## src/rtl/cmd_ctrl_pkg.sv

```systemverilog
// -----------------------------------------------------------------------------
// cmd_ctrl_pkg
// Shared definitions for the command controller: FSM state encoding, command
// opcodes and the register-file addresses used for ALU operands.
// -----------------------------------------------------------------------------
package cmd_ctrl_pkg;

    typedef enum logic [3:0] {
        IDLE     = 4'd0,
        WR_ADDR  = 4'd1,
        WR_DATA  = 4'd2,
        WR_EXEC  = 4'd3,
        RD_ADDR  = 4'd4,
        RD_WAIT  = 4'd5,
        RD_TX    = 4'd6,
        OPA      = 4'd7,
        OPA_WR   = 4'd8,
        OPB      = 4'd9,
        OPB_WR   = 4'd10,
        FUN      = 4'd11,
        ALU_WAIT = 4'd12,
        ALU_TX   = 4'd13
    } state_e;

    localparam logic [7:0] CMD_WR      = 8'hAA;
    localparam logic [7:0] CMD_RD      = 8'hBB;
    localparam logic [7:0] CMD_ALU_OP  = 8'hCC;
    localparam logic [7:0] CMD_ALU_NOP = 8'hDD;

    localparam int OPA_ADDR = 0;
    localparam int OPB_ADDR = 1;

    // States that are waiting for the next byte of a frame; only these can
    // be aborted by the inter-byte timeout.
    function automatic logic is_frame_wait(input state_e s);
        return s inside {WR_ADDR, WR_DATA, RD_ADDR, OPA, OPB, FUN};
    endfunction

endpackage

```

## src/rtl/cmd_ctrl_if.sv

```systemverilog
// -----------------------------------------------------------------------------
// cmd_ctrl_if
// Bundle of every controller-facing signal: UART RX byte stream, ALU result
// and control, register-file port, TX FIFO push port and frame-error flag.
//   master : the controller (drives ALU/regfile/FIFO controls)
//   slave  : the surrounding system (drives RX bytes, results, FIFO_FULL)
// -----------------------------------------------------------------------------
interface cmd_ctrl_if #(
    parameter int DATA_W = 8,
    parameter int ADDR_W = 4,
    parameter int FUN_W  = 4
) ();

    logic [DATA_W-1:0]   RX_P_DATA;
    logic                RX_D_VLD;
    logic [2*DATA_W-1:0] ALU_OUT;
    logic                OUT_Valid;
    logic [DATA_W-1:0]   RdData;
    logic                RdData_Valid;
    logic                FIFO_FULL;
    logic [FUN_W-1:0]    ALU_FUN;
    logic                ALU_EN;
    logic                CLK_EN;
    logic [ADDR_W-1:0]   Address;
    logic                WrEn;
    logic                RdEn;
    logic [DATA_W-1:0]   WrData;
    logic                clk_div_en;
    logic [DATA_W-1:0]   FIFO_Wr_Data;
    logic                FIFO_Wr_INC;
    logic                Frame_Err;

    modport master (
        input  RX_P_DATA, RX_D_VLD, ALU_OUT, OUT_Valid, RdData, RdData_Valid, FIFO_FULL,
        output ALU_FUN, ALU_EN, CLK_EN, Address, WrEn, RdEn, WrData, clk_div_en,
               FIFO_Wr_Data, FIFO_Wr_INC, Frame_Err
    );

    modport slave (
        output RX_P_DATA, RX_D_VLD, ALU_OUT, OUT_Valid, RdData, RdData_Valid, FIFO_FULL,
        input  ALU_FUN, ALU_EN, CLK_EN, Address, WrEn, RdEn, WrData, clk_div_en,
               FIFO_Wr_Data, FIFO_Wr_INC, Frame_Err
    );

endinterface

```

## src/rtl/cmd_ctrl_timer.sv

```systemverilog
// -----------------------------------------------------------------------------
// cmd_ctrl_timer
// Clearable saturating up-counter with a terminal flag.
//   CLK, RST : clock, asynchronous active-low reset
//   clr_i    : synchronous clear (wins over count)
//   en_i     : count enable
//   term_o   : count has reached TERM (counter holds there)
// -----------------------------------------------------------------------------
module cmd_ctrl_timer #(
    parameter int TERM = 1023
) (
    input  logic CLK,
    input  logic RST,
    input  logic clr_i,
    input  logic en_i,
    output logic term_o
);

    localparam int CW = $clog2(TERM + 1);

    logic [CW-1:0] cnt_q, cnt_d;

    assign term_o = (cnt_q == CW'(TERM));

    always_comb begin
        cnt_d = cnt_q;
        if (clr_i)
            cnt_d = '0;
        else if (en_i && !term_o)
            cnt_d = cnt_q + 1'b1;
    end

    always_ff @(posedge CLK or negedge RST) begin
        if (!RST) cnt_q <= '0;
        else      cnt_q <= cnt_d;
    end

endmodule

```

## src/rtl/cmd_ctrl.sv

```systemverilog
// -----------------------------------------------------------------------------
// cmd_ctrl
// Byte-framed command decoder: register write (AA addr data), register read
// (BB addr), ALU with operands (CC opa opb fun), ALU without operands
// (DD fun). Drives the register file and gated ALU and pushes read data /
// RES_BYTES ALU result bytes (LSB first) into the TX FIFO.
// Ports:
//   CLK, RST : clock, asynchronous active-low reset
//   bus      : cmd_ctrl_if.master (RX bytes, ALU, regfile, TX FIFO, Frame_Err)
// Build option: define CMD_CTRL_TIMEOUT_EN to abort a frame whose next byte
// does not arrive within TIMEOUT_CYC cycles (pulses Frame_Err). Without it
// Frame_Err is tied low and a frame waits indefinitely.
// -----------------------------------------------------------------------------
module cmd_ctrl #(
    parameter int DATA_W      = 8,
    parameter int ADDR_W      = 4,
    parameter int FUN_W       = 4,
    parameter int RES_BYTES   = 2,
    parameter int TIMEOUT_CYC = 1023
) (
    input  logic       CLK,
    input  logic       RST,
    cmd_ctrl_if.master bus
);

    import cmd_ctrl_pkg::*;

    localparam logic LAST_IDX = 1'(RES_BYTES - 1);

    state_e              state_q, state_d;
    logic [ADDR_W-1:0]   addr_q, addr_d;
    logic [DATA_W-1:0]   wdata_q, wdata_d;
    logic [FUN_W-1:0]    fun_q, fun_d;
    logic [DATA_W-1:0]   rd_q, rd_d;
    logic [2*DATA_W-1:0] res_q, res_d;
    logic                idx_q, idx_d;
    logic                timeout;

    logic [FUN_W-1:0]    alu_fun;
    logic                alu_en;
    logic [ADDR_W-1:0]   address;
    logic                wr_en;
    logic                rd_en;
    logic [DATA_W-1:0]   wr_data;
    logic [DATA_W-1:0]   fifo_data;
    logic                fifo_inc;

`ifdef CMD_CTRL_TIMEOUT_EN
    logic frame_wait;
    logic tmr_clr;
    logic tmr_term;

    // Restart the gap count on every byte and on every state change so each
    // waiting state gets a full TIMEOUT_CYC window.
    assign frame_wait = is_frame_wait(state_q);
    assign tmr_clr    = bus.RX_D_VLD || (state_d != state_q) || !frame_wait;

    cmd_ctrl_timer #(.TERM(TIMEOUT_CYC)) u_timer (
        .CLK    (CLK),
        .RST    (RST),
        .clr_i  (tmr_clr),
        .en_i   (frame_wait),
        .term_o (tmr_term)
    );

    assign timeout = frame_wait && tmr_term;
`else
    assign timeout = 1'b0;
`endif

    // NOTE: every variable written here gets a default first; a path that
    // skips an assignment would otherwise infer a latch.
    always_comb begin
        state_d   = state_q;
        addr_d    = addr_q;
        wdata_d   = wdata_q;
        fun_d     = fun_q;
        rd_d      = rd_q;
        res_d     = res_q;
        idx_d     = idx_q;
        alu_fun   = '0;
        alu_en    = 1'b0;
        address   = '0;
        wr_en     = 1'b0;
        rd_en     = 1'b0;
        wr_data   = '0;
        fifo_data = '0;
        fifo_inc  = 1'b0;

        case (state_q)
            IDLE: begin
                if (bus.RX_D_VLD) begin
                    if      (bus.RX_P_DATA == DATA_W'(CMD_WR))      state_d = WR_ADDR;
                    else if (bus.RX_P_DATA == DATA_W'(CMD_RD))      state_d = RD_ADDR;
                    else if (bus.RX_P_DATA == DATA_W'(CMD_ALU_OP))  state_d = OPA;
                    else if (bus.RX_P_DATA == DATA_W'(CMD_ALU_NOP)) state_d = FUN;
                end
            end
            WR_ADDR: if (bus.RX_D_VLD) begin
                addr_d  = bus.RX_P_DATA[ADDR_W-1:0];
                state_d = WR_DATA;
            end
            WR_DATA: if (bus.RX_D_VLD) begin
                wdata_d = bus.RX_P_DATA;
                state_d = WR_EXEC;
            end
            WR_EXEC: begin
                wr_en   = 1'b1;
                address = addr_q;
                wr_data = wdata_q;
                state_d = IDLE;
            end
            RD_ADDR: if (bus.RX_D_VLD) begin
                addr_d  = bus.RX_P_DATA[ADDR_W-1:0];
                state_d = RD_WAIT;
            end
            RD_WAIT: begin
                rd_en   = 1'b1;
                address = addr_q;
                if (bus.RdData_Valid) begin
                    rd_d    = bus.RdData;
                    state_d = RD_TX;
                end
            end
            RD_TX: begin
                fifo_data = rd_q;
                if (!bus.FIFO_FULL) begin
                    fifo_inc = 1'b1;
                    state_d  = IDLE;
                end
            end
            OPA: if (bus.RX_D_VLD) begin
                wdata_d = bus.RX_P_DATA;
                state_d = OPA_WR;
            end
            OPA_WR: begin
                wr_en   = 1'b1;
                address = ADDR_W'(OPA_ADDR);
                wr_data = wdata_q;
                state_d = OPB;
            end
            OPB: if (bus.RX_D_VLD) begin
                wdata_d = bus.RX_P_DATA;
                state_d = OPB_WR;
            end
            OPB_WR: begin
                wr_en   = 1'b1;
                address = ADDR_W'(OPB_ADDR);
                wr_data = wdata_q;
                state_d = FUN;
            end
            FUN: if (bus.RX_D_VLD) begin
                fun_d   = bus.RX_P_DATA[FUN_W-1:0];
                state_d = ALU_WAIT;
            end
            ALU_WAIT: begin
                alu_en  = 1'b1;
                alu_fun = fun_q;
                if (bus.OUT_Valid) begin
                    res_d   = bus.ALU_OUT;
                    idx_d   = 1'b0;
                    state_d = ALU_TX;
                end
            end
            ALU_TX: begin
                fifo_data = idx_q ? res_q[2*DATA_W-1:DATA_W] : res_q[DATA_W-1:0];
                // The byte index only moves on an accepted push, so a full
                // FIFO simply repeats the same byte on a later cycle.
                if (!bus.FIFO_FULL) begin
                    fifo_inc = 1'b1;
                    if (idx_q == LAST_IDX) begin
                        idx_d   = 1'b0;
                        state_d = IDLE;
                    end else begin
                        idx_d   = 1'b1;
                    end
                end
            end
            default: state_d = IDLE;
        endcase

        if (timeout) state_d = IDLE;
    end

    // NOTE: sequential state uses non-blocking assignments so every register
    // samples the pre-edge values regardless of statement order.
    always_ff @(posedge CLK or negedge RST) begin
        if (!RST) begin
            state_q <= IDLE;
            addr_q  <= '0;
            wdata_q <= '0;
            fun_q   <= '0;
            rd_q    <= '0;
            res_q   <= '0;
            idx_q   <= 1'b0;
        end else begin
            state_q <= state_d;
            addr_q  <= addr_d;
            wdata_q <= wdata_d;
            fun_q   <= fun_d;
            rd_q    <= rd_d;
            res_q   <= res_d;
            idx_q   <= idx_d;
        end
    end

    assign bus.ALU_FUN      = alu_fun;
    assign bus.ALU_EN       = alu_en;
    assign bus.CLK_EN       = alu_en;
    assign bus.Address      = address;
    assign bus.WrEn         = wr_en;
    assign bus.RdEn         = rd_en;
    assign bus.WrData       = wr_data;
    assign bus.clk_div_en   = 1'b1;
    assign bus.FIFO_Wr_Data = fifo_data;
    assign bus.FIFO_Wr_INC  = fifo_inc;
    assign bus.Frame_Err    = timeout;

endmodule
```

## src/flat_wrapper.sv

```systemverilog
// flat-port wrapper written by rule: the top's interface ports become plain ports
module cmd_ctrl_flat import cmd_ctrl_pkg::*;
#(
    parameter int DATA_W      = 8,
    parameter int ADDR_W      = 4,
    parameter int FUN_W       = 4,
    parameter int RES_BYTES   = 2,
    parameter int TIMEOUT_CYC = 1023
)
  (CLK, RST, bus_RX_P_DATA, bus_RX_D_VLD, bus_ALU_OUT, bus_OUT_Valid, bus_RdData, bus_RdData_Valid, bus_FIFO_FULL, bus_ALU_FUN, bus_ALU_EN, bus_CLK_EN, bus_Address, bus_WrEn, bus_RdEn, bus_WrData, bus_clk_div_en, bus_FIFO_Wr_Data, bus_FIFO_Wr_INC, bus_Frame_Err);
  cmd_ctrl_if #(.DATA_W(DATA_W), .ADDR_W(ADDR_W), .FUN_W(FUN_W)) bus_i ();
  input  logic CLK;
  input  logic RST;
  input wire logic [$bits(bus_i.RX_P_DATA)-1:0] bus_RX_P_DATA;
  input wire logic [$bits(bus_i.RX_D_VLD)-1:0] bus_RX_D_VLD;
  input wire logic [$bits(bus_i.ALU_OUT)-1:0] bus_ALU_OUT;
  input wire logic [$bits(bus_i.OUT_Valid)-1:0] bus_OUT_Valid;
  input wire logic [$bits(bus_i.RdData)-1:0] bus_RdData;
  input wire logic [$bits(bus_i.RdData_Valid)-1:0] bus_RdData_Valid;
  input wire logic [$bits(bus_i.FIFO_FULL)-1:0] bus_FIFO_FULL;
  output wire logic [$bits(bus_i.ALU_FUN)-1:0] bus_ALU_FUN;
  output wire logic [$bits(bus_i.ALU_EN)-1:0] bus_ALU_EN;
  output wire logic [$bits(bus_i.CLK_EN)-1:0] bus_CLK_EN;
  output wire logic [$bits(bus_i.Address)-1:0] bus_Address;
  output wire logic [$bits(bus_i.WrEn)-1:0] bus_WrEn;
  output wire logic [$bits(bus_i.RdEn)-1:0] bus_RdEn;
  output wire logic [$bits(bus_i.WrData)-1:0] bus_WrData;
  output wire logic [$bits(bus_i.clk_div_en)-1:0] bus_clk_div_en;
  output wire logic [$bits(bus_i.FIFO_Wr_Data)-1:0] bus_FIFO_Wr_Data;
  output wire logic [$bits(bus_i.FIFO_Wr_INC)-1:0] bus_FIFO_Wr_INC;
  output wire logic [$bits(bus_i.Frame_Err)-1:0] bus_Frame_Err;
  assign bus_i.RX_P_DATA = bus_RX_P_DATA;
  assign bus_i.RX_D_VLD = bus_RX_D_VLD;
  assign bus_i.ALU_OUT = bus_ALU_OUT;
  assign bus_i.OUT_Valid = bus_OUT_Valid;
  assign bus_i.RdData = bus_RdData;
  assign bus_i.RdData_Valid = bus_RdData_Valid;
  assign bus_i.FIFO_FULL = bus_FIFO_FULL;
  assign bus_ALU_FUN = bus_i.ALU_FUN;
  assign bus_ALU_EN = bus_i.ALU_EN;
  assign bus_CLK_EN = bus_i.CLK_EN;
  assign bus_Address = bus_i.Address;
  assign bus_WrEn = bus_i.WrEn;
  assign bus_RdEn = bus_i.RdEn;
  assign bus_WrData = bus_i.WrData;
  assign bus_clk_div_en = bus_i.clk_div_en;
  assign bus_FIFO_Wr_Data = bus_i.FIFO_Wr_Data;
  assign bus_FIFO_Wr_INC = bus_i.FIFO_Wr_INC;
  assign bus_Frame_Err = bus_i.Frame_Err;
  cmd_ctrl #(.DATA_W(DATA_W), .ADDR_W(ADDR_W), .FUN_W(FUN_W), .RES_BYTES(RES_BYTES), .TIMEOUT_CYC(TIMEOUT_CYC)) u_core (.CLK(CLK), .RST(RST), .bus(bus_i));
endmodule
```

## config.mk

```make
export PLATFORM = ihp-sg13g2
export DESIGN_NAME = cmd_ctrl_flat
export DESIGN_NICKNAME = d
export VERILOG_FILES = /design/src/rtl/cmd_ctrl_pkg.sv /design/src/rtl/cmd_ctrl_if.sv /design/src/rtl/cmd_ctrl_timer.sv /design/src/rtl/cmd_ctrl.sv /design/src/flat_wrapper.sv
export SDC_FILE = /design/constraint.sdc
export NUM_CORES = 1
export LEC_CHECK = 0
export BUFFER_PORTS_ARGS = -buffer_cell sg13g2_buf_4
export CAP_MARGIN = 20
export CORE_UTILIZATION = 47
export DETAILED_ROUTE_END_ITERATION = 10
export PLACE_DENSITY = 0.73
export SYNTH_ARGS = -nofsm -noshare
export SYNTH_HDL_FRONTEND = slang
export SYNTH_SLANG_ARGS = --single-unit
```

## constraint.sdc

```tcl
create_clock -name CLK -period 2.1 [get_ports CLK]
set_input_delay 0.42 -clock CLK [delete_from_list [all_inputs] [get_ports CLK]]
set_output_delay 0.42 -clock CLK [all_outputs]
set_load 0.005 [all_outputs]
```

==> impl_metrics.py, run 1 <==
metrics = {
    "die": {
        "io_pins": 69,
        "dieWidth_um": 132,
        "die_h_um": 132,
        "rows": 25,
        "die_area_um2": 17300,
        "core_um2": 9070,
        "start_util": 0.484,
        "n_tap_cell": 0,
    },
    "global_route": {
        "grt_pass1_vias": 2041,
        "grt_usage": 0.0682,
        "grt_first_pass_wirelength_um": 13200,
        "antenna_found_initial": 0,
        "grt-ovfl-total": 0,
        "grt_max_degree": 9,
    },
    "sta": {
        "finalMaxSlewViolations": 0,
        "worstMarginPinSlew_ns": 0.587,
        "drv_fanout": 0,
        "setup_viol": 0,
        "fmax_mhz": 559,
        "fin_tns_setup_ns": 0,
        "rsz0062_at_grt": "no",
        "finClkSkew_ns": 0.00537,
        "hold_viol": 0,
        "finalCritPeriodShare": 0.852,
        "period_needed_ns": 1.79,
        "maxSlewHeadroom": 0.766,
    },
    "routing": {
        "antenna_left": 0,
        "via_count": 1883,
        "wirelength_um": 8320,
        "drt_first_pass_iters": 4,
        "drt_iter0_drc": 177,
        "post_drt_via_cell_ratio": 5.98,
        "wl_per_cell_um": 26.4,
        "drc": 0,
    },
    "clock_tree": {
        "hold_buffers": 0,
        "cts_buffers": 9,
        "worstSkewPairLatency_ns": 0.23,
        "post_cts_resized": 0,
        "cts_htree_levels": 3,
        "clk_pin_slew_ns": 0.04,
        "postCtsSetupBuffers": 0,
        "tritoncts": "built",
        "clk_path_buf_depth": 2,
        "cts_root_buf": "buf_4",
        "cts_sinks": 45,
    },
    "worst_hold_path": {
        "hp-class": "reg -> reg",
    },
    "cells_and_area": {
        "layout-drive-gt1-share": 0.244,
        "final_cell_mix": "75 x buf_4, 50 x mux2_1, 45 x dfrbpq_1, 23 x buf_1, 18 x and2_1",
        "area_growth_pct": 24.9,
        "final_common_cell": "buf_4",
        "nets": 352,
        "diodes": 0,
    },
    "logic_synthesis": {
        "synth_cell_types": 30,
        "yosysSeqAreaShare": 0.503,
        "syn-num-nets": 268,
        "synth_area_um2": 4390,
        "ys_ff_latch": 45,
        "netlist_instances": 230,
        "synth.avg_cell_area_um2": 19.1,
        "ys_warn_count": 1,
        "synth_ff_type": "dfrbpq_1",
    },
    "flow_run": {
        "cap_violations": 0,
    },
    "power_and_ir_drop": {
        "p_leak_uw": 0.265,
        "peakVddDrop_uv": 5590,
        "cellPowerDensity_nw_per_um2": 570,
        "totalPowerFinal_uw": 3120,
    },
    "setup_path": {
        "required_ns": 1.68,
        "worstSetupPathType": "reg -> out",
        "worst_setup_path_start_kind": "flip-flop",
        "critical_path.max_fanout": 8,
        "cp-end-kind": "output port",
        "cp.arrival_ns": 1.37,
    },
    "placement": {
        "gp_congestion": 0.518,
        "hpwl_um": 6820,
        "port_buffers": 66,
    },
    "status": {
        "status": "complete, no violations",
    },
}
==> layout make-up <==
cell class,instances,area (um^2)
clock buffers,9,131
clock inverters,3,16.3
fillers,465,3590
inverters,10,54.4
multi-input cells,157,1930
flip-flops and latches,45,2200
tie cells,2,14.5
repair buffers,89,1120
==> synthesized netlist by cell type (all sizes together), types with 6 or more instances <==
master  count  area [um^2]
inv        10         54.4
a22oi      13          141
nand2b     10         90.7
mux2       50          907
and2       18          163
buf        16          181
nor2b       6         58.1
o21ai      11         99.8
a21oi       7         63.5
nor2       11         79.8
dfrbpq     45         2200
==> path summary, 6_finish.rpt <==
path	from	endpoint	slack, ns	depth (start not counted)
setup / recovery	u_core.state_q[2]$_DFFE_PN0P_	bus_FIFO_Wr_Data[3]	0.31	7
hold / removal	u_core.wdata_q[2]$_DFFE_PN0P_	u_core.wdata_q[2]$_DFFE_PN0P_	0.32	1
setup reg to reg	u_core.state_q[3]$_DFFE_PN0P_	u_core.wdata_q[1]$_DFFE_PN0P_	0.49	7
hold reg to reg	u_core.wdata_q[2]$_DFFE_PN0P_	u_core.wdata_q[2]$_DFFE_PN0P_	0.32	1
max in group asynchronous	RST	u_core.addr_q[1]$_DFFE_PN0P_	1.25	3
min in group asynchronous	RST	u_core.state_q[3]$_DFFE_PN0P_	0.39	1
==> layer usage <==
| metal | routed length (um) | track usage | part of all wire |
|---|---|---|---|
| Metal3 | 3750 | 0.110 | 0.45 |
| Metal4 | 148 | 0.000273 | 0.018 |
| Metal2 | 4410 | 0.171 | 0.53 |
| Metal5 | 4 | 0 | 0.00048 |
==> metrics by stage <==
stage / utilization / hold WS, ns / setup WS [ns] / instances / cell area, um^2
2_1_floorplan: - / 0.298 / 0.852 / 230 / 4390
3_3_place_gp: 0.588 / 0.308 / 0.522 / 303 / 5330
3_5_place_dp: 0.588 / 0.310 / 0.514 / 303 / 5330
4_1_cts: 0.604 / 0.321 / 0.315 / 315 / 5480
5_1_grt: 0.604 / 0.327 / 0.200 / 315 / 5480
6_report: 0.604 / 0.318 / 0.311 / 315 / 5480
==> logic make-up (layout without fill, tap and decap cells) <==
kind of cell,after synthesis,count (layout),synth area share
buf+inv,26,111,0.0538
flops,45,45,0.503
compound gates,34,34,0.0785
xor+xnor,3,3,0.00993
simple gates,70,70,0.145
mux,50,50,0.207
other cells,2,2,0.00331
==> power breakdown <==
part	internal, uW	switching [uW]
Clock	162	181
Combinational	581	396
Sequential	1670	133
==> registers in the layout, summed over array words and instances (netlist names) <==
name and cells:
u_core.fun_q 4, u_core.rd_q 8, u_core.addr_q 4, u_core.state_q 4, u_core.res_q 16, u_core.wdata_q 8
u_core.idx_q 1
==> worst max-delay path, cell delays in order, from the launching register on <==
cell and delay, ns:
dfrbpq_1 0.22, buf_1 0.16, nor2b_1 0.17, and2_1 0.13
buf_1 0.19, a22oi_1 0.13, inv_1 0.05, buf_4 0.09
Power figures use the tool's default switching activity.
==> inputs of run 2 (changes only) <==
==> constraint.sdc (replaced) <==
create_clock -name CLK -period 2.3 [get_ports CLK]
set_input_delay 0.46 -clock CLK [delete_from_list [all_inputs] [get_ports CLK]]
set_output_delay 0.46 -clock CLK [all_outputs]
set_load 0.005 [all_outputs]
==> run 2 against run 1 <==
- sequential power down 8%
- clock skew down 0.00063 ns
- worst setup slack better by 0.15 ns
- power down 8.8%
- final cell count down 0.63%
- global-route usage up 0.22 points
- register-to-register slack better by 0.18 ns
- sequential share of layout area up 0.11 points
==> impl_metrics.py, run 2 (synthesis results as in run 1) <==
metrics = {
    "cells_and_area": {
        "fin_util": 0.602,
        "layout-drive-gt1-share": 0.246,
        "final_cell_mix": "75 x buf_4, 50 x mux2_1, 45 x dfrbpq_1, 21 x buf_1, 18 x and2_1",
        "nets": 350,
        "regMostFlops": "u_core.res_q",
        "largest_reg_flops": 16,
        "diodes": 0,
        "reg_top3": "u_core.res_q x16, u_core.rd_q x8, u_core.wdata_q x8",
        "final_cells": 313,
        "area_growth_pct": 24.5,
        "final_common_cell": "buf_4",
    },
    "sta": {
        "period_needed_ns": 1.84,
        "worstMarginPinSlew_ns": 0.616,
        "maxSlewHeadroom": 0.754,
        "fin_tns_setup_ns": 0,
        "finClkSkew_ns": 0.00474,
        "finalMaxSlewViolations": 0,
        "setup_ws_ns": 0.457,
        "rsz0062_at_grt": "no",
        "fmax_mhz": 543,
        "setup_viol": 0,
        "finalCritPeriodShare": 0.801,
        "drv_fanout": 0,
        "hold_viol": 0,
    },
    "clock_tree": {
        "postCtsSetupBuffers": 0,
        "tritoncts": "built",
        "cts_root_buf": "buf_4",
        "hold_buffers": 0,
        "cts_buffers": 9,
        "cts_sinks": 45,
        "cts_htree_levels": 3,
        "worstSkewPairLatency_ns": 0.23,
        "clk_path_buf_depth": 2,
        "clk_pin_slew_ns": 0.05,
        "post_cts_resized": 0,
    },
    "setup_path": {
        "cp.arrival_ns": 1.38,
        "worstSetupPathType": "reg -> out",
        "reg2reg_slack_ns": 0.67,
        "required_ns": 1.84,
        "cp-end-kind": "output port",
        "critical_path.max_fanout": 8,
        "worst_setup_path_start_kind": "flip-flop",
    },
    "power_and_ir_drop": {
        "p_leak_uw": 0.265,
        "cellPowerDensity_nw_per_um2": 521,
        "totalPowerFinal_uw": 2850,
        "peakVddDrop_uv": 5160,
    },
    "flow_run": {
        "cap_violations": 0,
    },
    "routing": {
        "antenna_left": 0,
        "drc": 0,
        "wirelength_um": 8440,
        "post_drt_via_cell_ratio": 5.86,
        "wl_per_cell_um": 26.9,
        "drt_iter0_drc": 105,
        "drt_first_pass_iters": 4,
        "via_count": 1833,
    },
    "die": {
        "start_util": 0.484,
        "dieWidth_um": 132,
        "io_pins": 69,
        "n_tap_cell": 0,
        "core_um2": 9070,
        "die_area_um2": 17300,
        "die_h_um": 132,
        "rows": 25,
    },
    "global_route": {
        "grt_usage": 0.0703,
        "grt_pass1_vias": 2030,
        "grt_first_pass_wirelength_um": 13500,
        "metal3_usage": 0.109,
        "grt-busiest-layer": "Metal2",
        "metal2_usage": 0.181,
        "grt-ovfl-total": 0,
        "antenna_found_initial": 0,
        "grt_max_degree": 9,
        "metal4_usage": 0,
    },
    "placement": {
        "gp_congestion": 0.515,
        "place_worst_setup_slack_ns": 0.673,
        "hpwl_um": 6840,
        "port_buffers": 66,
        "placed_cells": 301,
    },
    "status": {
        "status": "complete, no violations",
    },
    "worst_hold_path": {
        "hp-class": "reg -> reg",
    },
}
[run 2: worst paths after layout]
kind,start,depth (start not counted),endpoint
setup / recovery,u_core.state_q[1]$_DFFE_PN0P_,7,bus_FIFO_Wr_Data[7]
hold / removal,u_core.addr_q[3]$_DFFE_PN0P_,1,u_core.addr_q[3]$_DFFE_PN0P_
setup reg to reg,u_core.state_q[1]$_DFFE_PN0P_,5,u_core.res_q[4]$_DFFE_PN0P_
hold reg to reg,u_core.addr_q[3]$_DFFE_PN0P_,1,u_core.addr_q[3]$_DFFE_PN0P_
max in group asynchronous,RST,3,u_core.state_q[0]$_DFFE_PN0P_
min in group asynchronous,RST,1,u_core.res_q[6]$_DFFE_PN0P_
[run 2: worst max-delay path, stage by stage (launching register included)]
cell and delay (ns):
dfrbpq_1 0.23, buf_1 0.18, nor2b_2 0.17, and2_1 0.13, buf_1 0.18, a22oi_1 0.11
inv_1 0.06, buf_4 0.09
[run 2: cell type report]
cell class	instances	area, um^2
clock buffer	9	131
clock inverter	3	16.3
fill	471	3610
inverter	10	54.4
multi-input combinational	157	1930
sequential	45	2200
tie	2	14.5
timing repair buffer	87	1110
[run 2: metrics by stage]
step                cell area [um^2]  hold slack [ns]
floorplan                       4390            0.298
global placement                5320            0.308
detailed placement              5320            0.309
CTS                             5460            0.322
global route                    5460            0.331
finish                          5460            0.319
[run 2: layer usage]
layer   vias up  routed length, um  part of all wire
Metal1      997                  -                 -
Metal2      809               4550              0.54
Metal3       25               3760              0.45
Metal4        2                110             0.013
Metal5        -                 12            0.0014
[run 2: power breakdown]
group / switching [uW] / internal (uW)
Clock: 170 / 148
Combinational: 355 / 528
Sequential: 124 / 1520
Total: 648 / 2200
==> inputs of run 3 (changes only) <==
==> constraint.sdc (replaced) <==
create_clock -name CLK -period 1.7 [get_ports CLK]
set_input_delay 0.34 -clock CLK [delete_from_list [all_inputs] [get_ports CLK]]
set_output_delay 0.34 -clock CLK [all_outputs]
set_load 0.005 [all_outputs]
==> run 3 against run 2 <==
- worst hold slack lost 0.021 ns
- critical path type unchanged
- first-iteration DRC count increased by 9.5%
- clock-buffer cell count stayed put
- routed wire length grew 2.8%
- die area unchanged
- via count increased by 5.1%
==> impl_metrics.py, run 3 (synthesis results as in run 1) <==
metrics = {
    "status": {
        "status": "complete, no violations",
    },
    "die": {
        "start_util": 0.484,
        "rows": 25,
        "dieWidth_um": 132,
        "die_area_um2": 17300,
        "core_um2": 9070,
        "io_pins": 69,
        "n_tap_cell": 0,
        "die_h_um": 132,
    },
    "routing": {
        "antenna_left": 0,
        "via_count": 1926,
        "drt_iter0_drc": 115,
        "drc": 0,
        "post_drt_via_cell_ratio": 6.09,
        "drt_first_pass_iters": 4,
        "wirelength_um": 8670,
        "wl_per_cell_um": 27.4,
    },
    "setup_path": {
        "startpoint": "u_core.state_q[0]$_DFFE_PN0P_",
        "cp-endpoint": "bus_FIFO_Wr_Data[7]",
        "cp-end-kind": "output port",
        "required_ns": 1.36,
        "reg2reg_slack_ns": 0.28,
        "reg2regPathDepth": 6,
        "cp.arrival_ns": 1.24,
        "r2r_end": "u_core.wdata_q[1]$_DFFE_PN0P_",
        "worstSetupPathType": "reg -> out",
        "critical_path.max_fanout": 8,
        "worst_setup_path_start_kind": "flip-flop",
        "r2r-start": "u_core.state_q[3]$_DFFE_PN0P_",
    },
    "power_and_ir_drop": {
        "power.share.sequential": 0.574,
        "cellPowerDensity_nw_per_um2": 705,
        "p_comb_frac": 0.314,
        "peakVddDrop_uv": 4760,
        "internal-power_uw": 2990,
        "netSwitchingFraction": 0.233,
        "p_switching_uw": 911,
        "p_leak_uw": 0.258,
        "pwr-share-clk": 0.111,
    },
    "sta": {
        "drv_fanout": 0,
        "finalMaxSlewViolations": 0,
        "rsz0062_at_grt": "no",
        "period_needed_ns": 1.58,
        "fmax_mhz": 632,
        "hold_viol": 0,
        "setup_ws_ns": 0.117,
        "finClkSkew_ns": 0.00728,
        "worstMarginPinSlew_ns": 0.337,
        "maxSlewHeadroom": 0.866,
        "finalCritPeriodShare": 0.931,
        "setup_viol": 0,
    },
    "global_route": {
        "grt_max_degree": 9,
        "grt-ovfl-total": 0,
        "antenna_found_initial": 0,
        "grt_pass1_vias": 2068,
        "grt_usage": 0.0714,
        "grt_first_pass_wirelength_um": 13600,
    },
    "clock_tree": {
        "worstSkewPairLatency_ns": 0.23,
        "cts_sinks": 45,
        "cts_buffers": 9,
        "tritoncts": "built",
        "clk_path_buf_depth": 2,
        "cts_htree_levels": 3,
        "clk_pin_slew_ns": 0.05,
        "cts_root_buf": "buf_4",
        "hold_buffers": 0,
    },
    "placement": {
        "placement.cell_area_um2": 5360,
        "gp_congestion": 0.523,
        "place_worst_setup_slack_ns": 0.217,
        "port_buffers": 66,
        "hpwl_um": 7000,
    },
    "flow_run": {
        "cap_violations": 0,
    },
    "cells_and_area": {
        "fin_util": 0.610,
        "regMostFlops": "u_core.res_q",
        "area_growth_pct": 26.2,
        "diodes": 0,
        "nets": 353,
        "final_cell_mix": "76 x buf_4, 50 x mux2_1, 45 x dfrbpq_1, 18 x and2_1, 17 x buf_1",
        "layout-drive-gt1-share": 0.278,
        "fillers": 488,
        "final_cell_area_um2": 5540,
        "largest_reg_flops": 16,
        "reg_top3": "u_core.res_q x16, u_core.rd_q x8, u_core.wdata_q x8",
        "final_common_cell": "buf_4",
    },
    "worst_hold_path": {
        "hp-class": "in -> reg",
        "min_from": "bus_ALU_OUT[7]",
    },
}
## run 3: worst min-delay path by stage
stage,slack [ns],cells past startpoint,to
finish,0.30,2,u_core.res_q[7]$_DFFE_PN0P_
detailed placement,0.31,1,u_core.wdata_q[7]$_DFFE_PN0P_
CTS,0.29,2,u_core.rd_q[1]$_DFFE_PN0P_
global placement,0.31,1,u_core.wdata_q[5]$_DFFE_PN0P_
floorplan,0.30,1,u_core.fun_q[0]$_DFFE_PN0P_
global route,0.27,2,u_core.rd_q[1]$_DFFE_PN0P_
## run 3: layout make-up
class,instances,area [um^2],share of cell area
Timing Repair Buffer,90,1160,0.210
Tie cell,2,14.5,0.00262
Multi-Input combinational cell,157,1950,0.353
Sequential cell,45,2200,0.398
Inverter,10,54.4,0.00983
Clock buffer,9,131,0.0236
Clock inverter,3,16.3,0.00295
## run 3: power groups by stage
stage	logic, uW	registers, uW	clock network (uW)
3_5_place_dp	1210	2260	0
6_report	1230	2240	435
3_3_place_gp	1180	2250	0
5_1_grt	1330	2280	483
4_1_cts	1210	2240	446
2_1_floorplan	860	2180	0
## run 3: routing by layer
metal	global-route usage	vias up	wire, um	share of wire
Metal1	-	1001	-	-
Metal5	0	-	7	0.00081
Metal3	0.108	41	3780	0.44
Metal2	0.188	882	4740	0.55
Metal4	0	2	142	0.016
## run 3: timing repair
action	in CTS	in global routing
setup endpoints to repair	2	21
hold endpoints to repair	0	0
gates resized for setup	2	8
setup buffers	0	0
## run 3: critical path: stages (launching register included)
cell,delay (ns)
dfrbpq_1,0.24
buf_2,0.14
nor2b_2,0.09
and2_1,0.13
buf_2,0.15
a22oi_1,0.12
inv_1,0.05
buf_4,0.09
## run 3: metrics by stage
stage	power [uW]	hold WS, ns	setup TNS (ns)	cells
finish	3900	0.298	0	316
floorplan	3040	0.298	0	230
global placement	3430	0.309	0	304
detailed placement	3470	0.309	0	304
global route	4100	0.270	0	316
CTS	3900	0.286	-0.00521	316
